==> src/rtl/imem_pkg.sv <==
// imem_pkg: shared instruction-memory geometry and loader state encoding for the loader and fetch.
package imem_pkg;
  localparam int IMEM_DEPTH = 16;
  localparam int IMEM_ADDR_W = 4;
  localparam logic [2:0] ST_IDLE = 3'd0;
  localparam logic [2:0] ST_RECV = 3'd1;
  localparam logic [2:0] ST_WRITE = 3'd2;
  localparam logic [2:0] ST_CHECK = 3'd3;
  localparam logic [2:0] ST_DONE = 3'd4;
  typedef enum logic [2:0] {
    IDLE  = ST_IDLE,
    RECV  = ST_RECV,
    WRITE = ST_WRITE,
    CHECK = ST_CHECK,
    DONE  = ST_DONE
  } ld_state_e;
endpackage

==> src/rtl/imem_loader_byte_packer.sv <==
// byte_packer: collects 4 bytes little-endian into a 32-bit word, pulsing word_ready as the 4th byte is taken.
// Ports: clk, reset (sync, active-low), clr (drop partial word), en (byte taken), in_data,
// word (assembled word incl. current byte), word_ready (en on 4th byte).
module byte_packer (
  input  logic        clk,
  input  logic        reset,
  input  logic        clr,
  input  logic        en,
  input  logic [7:0]  in_data,
  output logic [31:0] word,
  output logic        word_ready
);
  logic [1:0] cnt_q, cnt_d;
  logic [23:0] sh_q, sh_d;
  assign word = {in_data, sh_q};
  assign word_ready = en && cnt_q == 2'd3;
  always_comb begin
    cnt_d = clr ? 2'd0 : en ? cnt_q + 2'd1 : cnt_q;
    sh_d = clr ? 24'd0 : en ? {in_data, sh_q[23:8]} : sh_q;
  end
  always_ff @(posedge clk) begin
    if (!reset) begin
      cnt_q <= 2'd0;
      sh_q <= 24'd0;
    end else begin
      cnt_q <= cnt_d;
      sh_q <= sh_d;
    end
  end
endmodule

==> src/rtl/imem_loader.sv <==
// imem_loader: loads a byte stream as little-endian words into instruction memory while holding the core.
// Ports: clk, reset (sync, active-low), start/num_words (begin load), in_valid/in_data/in_ready (byte stream),
// mem_we/mem_addr/mem_wdata (memory write), cpu_hold, done, csum_err.
// Optional macro IMEM_LOADER_CHECKSUM_EN adds a trailing 32-bit checksum check (CHECK state).
module imem_loader
  import imem_pkg::*;
#(
  parameter int DEPTH = IMEM_DEPTH,
  parameter int ADDR_W = IMEM_ADDR_W
) (
  input  logic              clk,
  input  logic              reset,
  input  logic              start,
  input  logic [ADDR_W:0]   num_words,
  input  logic              in_valid,
  input  logic [7:0]        in_data,
  output logic              in_ready,
  output logic              mem_we,
  output logic [ADDR_W-1:0] mem_addr,
  output logic [31:0]       mem_wdata,
  output logic              cpu_hold,
  output logic              done,
  output logic              csum_err
);
`ifdef IMEM_LOADER_CHECKSUM_EN
  localparam ld_state_e FIN = CHECK;
`else
  localparam ld_state_e FIN = DONE;
`endif
  ld_state_e state_q, state_d;
  logic [ADDR_W:0] count_q, count_d;
  logic [ADDR_W-1:0] addr_q, addr_d;
  logic [31:0] wdata_q, wdata_d, word;
  logic take, clr, word_ready, last;
  assign in_ready = state_q == RECV || state_q == CHECK;
  assign cpu_hold = state_q == RECV || state_q == WRITE || state_q == CHECK;
  assign mem_we = state_q == WRITE;
  assign done = state_q == DONE;
  assign mem_addr = addr_q;
  assign mem_wdata = wdata_q;
  assign take = in_valid && in_ready;
  assign clr = start && (state_q == IDLE || state_q == DONE);
  // the index stops at the last word instead of wrapping past DEPTH-1
  assign last = ({1'b0, addr_q} + (ADDR_W+1)'(1)) == count_q;
  byte_packer u_packer (
    .clk(clk),
    .reset(reset),
    .clr(clr),
    .en(take),
    .in_data(in_data),
    .word(word),
    .word_ready(word_ready)
  );
  always_comb begin
    state_d = state_q;
    count_d = count_q;
    addr_d = addr_q;
    wdata_d = wdata_q;
    case (state_q)
      IDLE, DONE: if (start) begin
        count_d = num_words > (ADDR_W+1)'(DEPTH) ? (ADDR_W+1)'(DEPTH) : num_words;
        addr_d = '0;
        state_d = num_words == '0 ? FIN : RECV;
      end
      RECV: if (word_ready) begin
        wdata_d = word;
        state_d = WRITE;
      end
      WRITE: begin
        state_d = last ? FIN : RECV;
        addr_d = last ? addr_q : addr_q + 1'b1;
      end
      CHECK: if (word_ready) state_d = DONE;
      default: state_d = IDLE;
    endcase
  end
  always_ff @(posedge clk) begin
    if (!reset) begin
      state_q <= IDLE;
      count_q <= '0;
      addr_q <= '0;
      wdata_q <= '0;
    end else begin
      state_q <= state_d;
      count_q <= count_d;
      addr_q <= addr_d;
      wdata_q <= wdata_d;
    end
  end
`ifdef IMEM_LOADER_CHECKSUM_EN
  logic [31:0] sum_q, sum_d;
  logic csum_err_q, csum_err_d;
  always_comb begin
    sum_d = clr ? 32'd0 : mem_we ? sum_q + wdata_q : sum_q;
    csum_err_d = clr ? 1'b0 : (state_q == CHECK && word_ready) ? word != sum_q : csum_err_q;
  end
  always_ff @(posedge clk) begin
    if (!reset) begin
      sum_q <= 32'd0;
      csum_err_q <= 1'b0;
    end else begin
      sum_q <= sum_d;
      csum_err_q <= csum_err_d;
    end
  end
  assign csum_err = csum_err_q;
`else
  assign csum_err = 1'b0;
`endif
endmodule

==> config.mk <==
export PLATFORM = asap7
export DESIGN_NAME = imem_loader
export DESIGN_NICKNAME = d
export VERILOG_FILES = /design/src/rtl/imem_pkg.sv /design/src/rtl/imem_loader_byte_packer.sv /design/src/rtl/imem_loader.sv
export SDC_FILE = /design/constraint.sdc
export NUM_CORES = 1
export LEC_CHECK = 0
export ABC_AREA = 0
export BUFFER_PORTS_ARGS = -buffer_cell BUFx2_ASAP7_75t_R
export CAP_MARGIN = 0
export CORE_ASPECT_RATIO = 1.5
export CORE_UTILIZATION = 55
export CORNER = TC
export DETAILED_ROUTE_END_ITERATION = 16
export PLACE_DENSITY_LB_ADDON = 0.25
export SYNTH_ARGS = -nofsm -noshare
export SYNTH_HDL_FRONTEND = slang
export SYNTH_SLANG_ARGS = --single-unit
==> constraint.sdc <==
# times in ps, capacitances in fF
create_clock -name clk -period 290 [get_ports clk]
set_clock_uncertainty 5 [all_clocks]
set_input_delay 58 -clock clk [delete_from_list [all_inputs] [get_ports clk]]
set_output_delay 58 -clock clk [all_outputs]
set_load 3 [all_outputs]
==> impl_metrics.xml <==
<?xml version="1.0" encoding="UTF-8"?>
<metrics>
  <group name="status">
    <metric name="run_status" unit="">finished clean</metric>
  </group>
  <group name="cells_and_area">
    <metric name="flow.area_growth_from_synthesis" unit="%">18.1</metric>
    <metric name="ratio_of_cells_with_drive_above_1_in_the_final_layout" unit="%">44.7</metric>
    <metric name="nets" unit="">420</metric>
    <metric name="final_design_area_no_fill" unit="sq um">53.1</metric>
    <metric name="fillerInstances" unit="">455</metric>
    <metric name="num_antenna_cells" unit="">0</metric>
  </group>
  <group name="yosys">
    <metric name="postSynthAreaPerCell" unit="sq um">0.130</metric>
    <metric name="synth.cells.most_frequent" unit="">DFFHQNx1_ASAP7_75t_R, INVx1_ASAP7_75t_R, OA211x2_ASAP7_75t_R</metric>
    <metric name="synth-seq-cells" unit="">70</metric>
    <metric name="synth_ff_type" unit="">DFFHQNx1_ASAP7_75t_R</metric>
    <metric name="synth_most_common_cell" unit="">DFFHQNx1_ASAP7_75t_R</metric>
    <metric name="synth_async_sr_flop_share" unit="%">0</metric>
    <metric name="synth_nets" unit="">364</metric>
    <metric name="post_synth_main_area_contributors" unit="">DFFHQNx1_ASAP7_75t_R, OA211x2_ASAP7_75t_R, NAND2x1_ASAP7_75t_R, INVx1_ASAP7_75t_R, BUFx2_ASAP7_75t_R</metric>
    <metric name="yosys_warnings" unit="">1</metric>
    <metric name="synth_cells" unit="">347</metric>
    <metric name="synth_cell_type_count" unit="">28</metric>
    <metric name="ys_seq_area_share" unit="%">45.4</metric>
    <metric name="post-synth-top-area-fraction" unit="%">45.4</metric>
    <metric name="synth_top_area_cell" unit="">DFFHQNx1_ASAP7_75t_R</metric>
    <metric name="netlist_area" unit="sq um">45.0</metric>
  </group>
  <group name="placed_design">
    <metric name="finalWeightedCongestion" unit="">0.571</metric>
    <metric name="placed_cell_area" unit="sq um">50.9</metric>
    <metric name="dp.final_hpwl" unit="um">561</metric>
    <metric name="count_of_input_and_output_buffers" unit="">56</metric>
  </group>
  <group name="sta">
    <metric name="timing.max_slew.rel_slack" unit="%">74.4</metric>
    <metric name="achievable-frequency" unit="MHz">3570</metric>
    <metric name="finalSetupTns" unit="ps">0</metric>
    <metric name="finalHoldViolCount" unit="">0</metric>
    <metric name="finalWorstPathRequiredPeriod" unit="ps">280</metric>
    <metric name="worst_slew_pin_slew" unit="ps">82.0</metric>
    <metric name="setup-violations-final" unit="">0</metric>
    <metric name="rsz0062_at_grt" unit="">false</metric>
    <metric name="total_count_of_max_transition_violations_in_the_final_report" unit="">0</metric>
    <metric name="final.period_utilization" unit="%">96.5</metric>
  </group>
  <group name="clocking">
    <metric name="cts.reportedPaths.clkPinSlew" unit="ps">22</metric>
    <metric name="worstSkewPairLatency" unit="ps">62</metric>
    <metric name="cts_bufs_inserted" unit="">9</metric>
    <metric name="cts.sink_count" unit="">70</metric>
    <metric name="cts_setup_buffers" unit="">0</metric>
    <metric name="ctsRootBufferMaster" unit="">BUFx4_ASAP7_75t_R</metric>
    <metric name="htree_levels" unit="">3</metric>
    <metric name="clock_path_buffers" unit="">2</metric>
    <metric name="holdBufCountCts" unit="">0</metric>
    <metric name="tritoncts" unit="">built</metric>
  </group>
  <group name="worst_hold_path">
    <metric name="worst_hold_path_type" unit="">in -&gt; reg</metric>
  </group>
  <group name="global_route">
    <metric name="grt_use_total" unit="%">8.25</metric>
    <metric name="gr_overflow_total" unit="">0</metric>
    <metric name="first_global_vias" unit="">2930</metric>
    <metric name="grt_start_max_net_pins" unit="">29</metric>
    <metric name="global_route_wire_length_before_repair" unit="um">1290</metric>
  </group>
  <group name="flow_run">
    <metric name="max_cap_check_violation_count" unit="">0</metric>
  </group>
  <group name="floorplanning">
    <metric name="die-area" unit="sq um">123</metric>
    <metric name="area_of_the_core" unit="sq um">79.3</metric>
    <metric name="die_w" unit="um">9.38</metric>
    <metric name="boundaryPins" unit="">58</metric>
    <metric name="core.rowCount" unit="">40</metric>
    <metric name="initial_utilization" unit="%">56.7</metric>
    <metric name="fp.dieH" unit="um">13.1</metric>
  </group>
  <group name="pwr">
    <metric name="power_density" unit="nW/um^2">10700</metric>
    <metric name="leakagePower" unit="nW">52.8</metric>
    <metric name="intPower" unit="mW">0.439</metric>
    <metric name="p_sw_share" unit="%">22.7</metric>
    <metric name="p_switching" unit="mW">0.129</metric>
    <metric name="power.sequential.fraction" unit="%">52.6</metric>
    <metric name="max_rail_drop_vdd" unit="uV">4480</metric>
    <metric name="p_comb_share" unit="%">8.4</metric>
    <metric name="power_frac_clock" unit="%">39.0</metric>
  </group>
  <group name="drt">
    <metric name="detail-route-antenna-nets" unit="">0</metric>
    <metric name="avgViaCountPerCell" unit="">6.40</metric>
    <metric name="first_pass_iters" unit="">4</metric>
    <metric name="post_drt_wl_per_cell" unit="um">1.61</metric>
    <metric name="m4RoutedLength" unit="um">68</metric>
    <metric name="route.final.wire_length" unit="um">785</metric>
    <metric name="dr_wl_m3" unit="um">380</metric>
    <metric name="wl_m2" unit="um">294</metric>
    <metric name="remaining_drc_errors" unit="">0</metric>
    <metric name="via_count" unit="">3116</metric>
    <metric name="drt_first_iter_violations" unit="">84</metric>
  </group>
  <group name="setup_path">
    <metric name="crit_chain" unit="">AND2x4 &gt; AND2x2 &gt; BUFx2</metric>
    <metric name="worstSetupStartpointType" unit="">flop</metric>
    <metric name="cp.arrival" unit="ps">217</metric>
    <metric name="timing.critical_path.fanout_max" unit="">7</metric>
    <metric name="timing_worst_setup_path_type" unit="">reg -&gt; out</metric>
    <metric name="critical_path.endpoint_type" unit="">output pin</metric>
    <metric name="crit_path_max_incr_delay" unit="ps">79</metric>
    <metric name="cell_type_of_the_slowest_stage_on_the_worst_timing_path" unit="">DFFHQNx2_ASAP7_75t_R</metric>
    <metric name="timing.critical_path.required" unit="ps">227</metric>
  </group>
</metrics>
## cell type report
| type | count | area [sq um] | share of cell area, % |
|---|---|---|---|
| tie cells | 1 | 0.0437 | 0.0824 |
| multi-input cells | 188 | 20.1 | 37.9 |
| clock inverters | 1 | 0.0729 | 0.137 |
| inverters | 66 | 2.92 | 5.49 |
| clock buffers | 14 | 1.91 | 3.60 |
| well taps | 80 | 2.33 | 4.39 |
| repair buffers | 67 | 5.28 | 9.94 |
| flip-flops and latches | 70 | 20.4 | 38.5 |
## worst paths after layout
check | from | depth (start not counted) | end | slack [ps]
max reg2reg | state_q[0] | 5 | mem_wdata[30] | 16
max | state_q[0] | 3 | done | 10
min reg2reg | count_q[1] | 2 | count_q[1] | 68
min | num_words[3] | 2 | count_q[3] | 10
## repair_timing
| item | CTS | global route |
|---|---|---|
| pin swaps | 0 | 0 |
| gates resized for setup | 2 | 3 |
| setup endpoints to repair | 1 | 2 |
## state kept, by name (all words and copies together), names as in the netlist
signal,cells
mem_wdata,32
count_q,5
state_q,3
mem_addr,4
u_packer.sh_q,24
u_packer.cnt_q,2
## critical path, delay by kind of cell (launching register included)
family / cells / cell delay [ps]
flip-flops: 1 / 79
AND/OR/NAND/NOR: 2 / 53
buffers and inverters: 1 / 23
## routing by layer
| layer | GRT usage, % | share of wire, % | vias to the layer above |
|---|---|---|---|
| M5 | 4.56 | 5.2 | 0 |
| M4 | 2.88 | 8.7 | 40 |
| M1 | - | - | 1271 |
| M2 | 16.7 | 37 | 1634 |
| M6 | 0 | 0 | 0 |
| M3 | 16.4 | 48 | 171 |
| M7 | 0 | 0 | - |
## per-stage QoR
step | instances | hold slack [ps] | worst slack, ps | utilization (%) | total power, mW
2_1_floorplan | 347 | 60.0 | 14.3 | - | 0.347
3_3_place_gp | 472 | 66.2 | 20.9 | 64.2 | 0.357
3_5_place_dp | 472 | 67.7 | 20.0 | 64.2 | 0.357
4_1_cts | 487 | 8.47 | 3.99 | 66.8 | 0.569
5_1_grt | 487 | 6.61 | 2.33 | 66.9 | 0.581
6_report | 487 | 10.3 | 10.0 | 66.9 | 0.568
## power by group through the flow
stage	clock, mW	combinational (mW)	sequential, mW
finish	0.221	0.0478	0.299
global route	0.232	0.0503	0.299
CTS	0.223	0.0472	0.299
detailed placement	0	0.0468	0.310
global placement	0	0.0465	0.310
floorplan	0	0.0364	0.310
## cells by family after synthesis
kind of cell | after synthesis | synth area share (%)
AND/OR/NAND/NOR | 98 | 19.7
buffers and inverters | 88 | 10.1
AO/OA/AOI/OAI | 84 | 22.5
flip-flops | 70 | 45.4
XOR/XNOR | 6 | 2.14
other | 1 | 0.0973
## cells in the final DEF (no fill, tap or decap), drive strengths merged
master / n
INV: 67
TIELO: 1
BUF: 81
DFFHQN: 70
OR5: 2
OA21: 7
AND4: 3
XNOR2: 4
AO32: 7
OAI21: 2
OR2: 15
AND3: 14
AO21: 3
AO211: 3
NAND2: 45
OR3: 4
AOI21: 1
OR4: 4
AND5: 1
AND2: 5
NOR3: 1
NOR2: 4
XOR2: 2
OA211: 59
AOI221: 2
(Power assumes the default switching activity.)
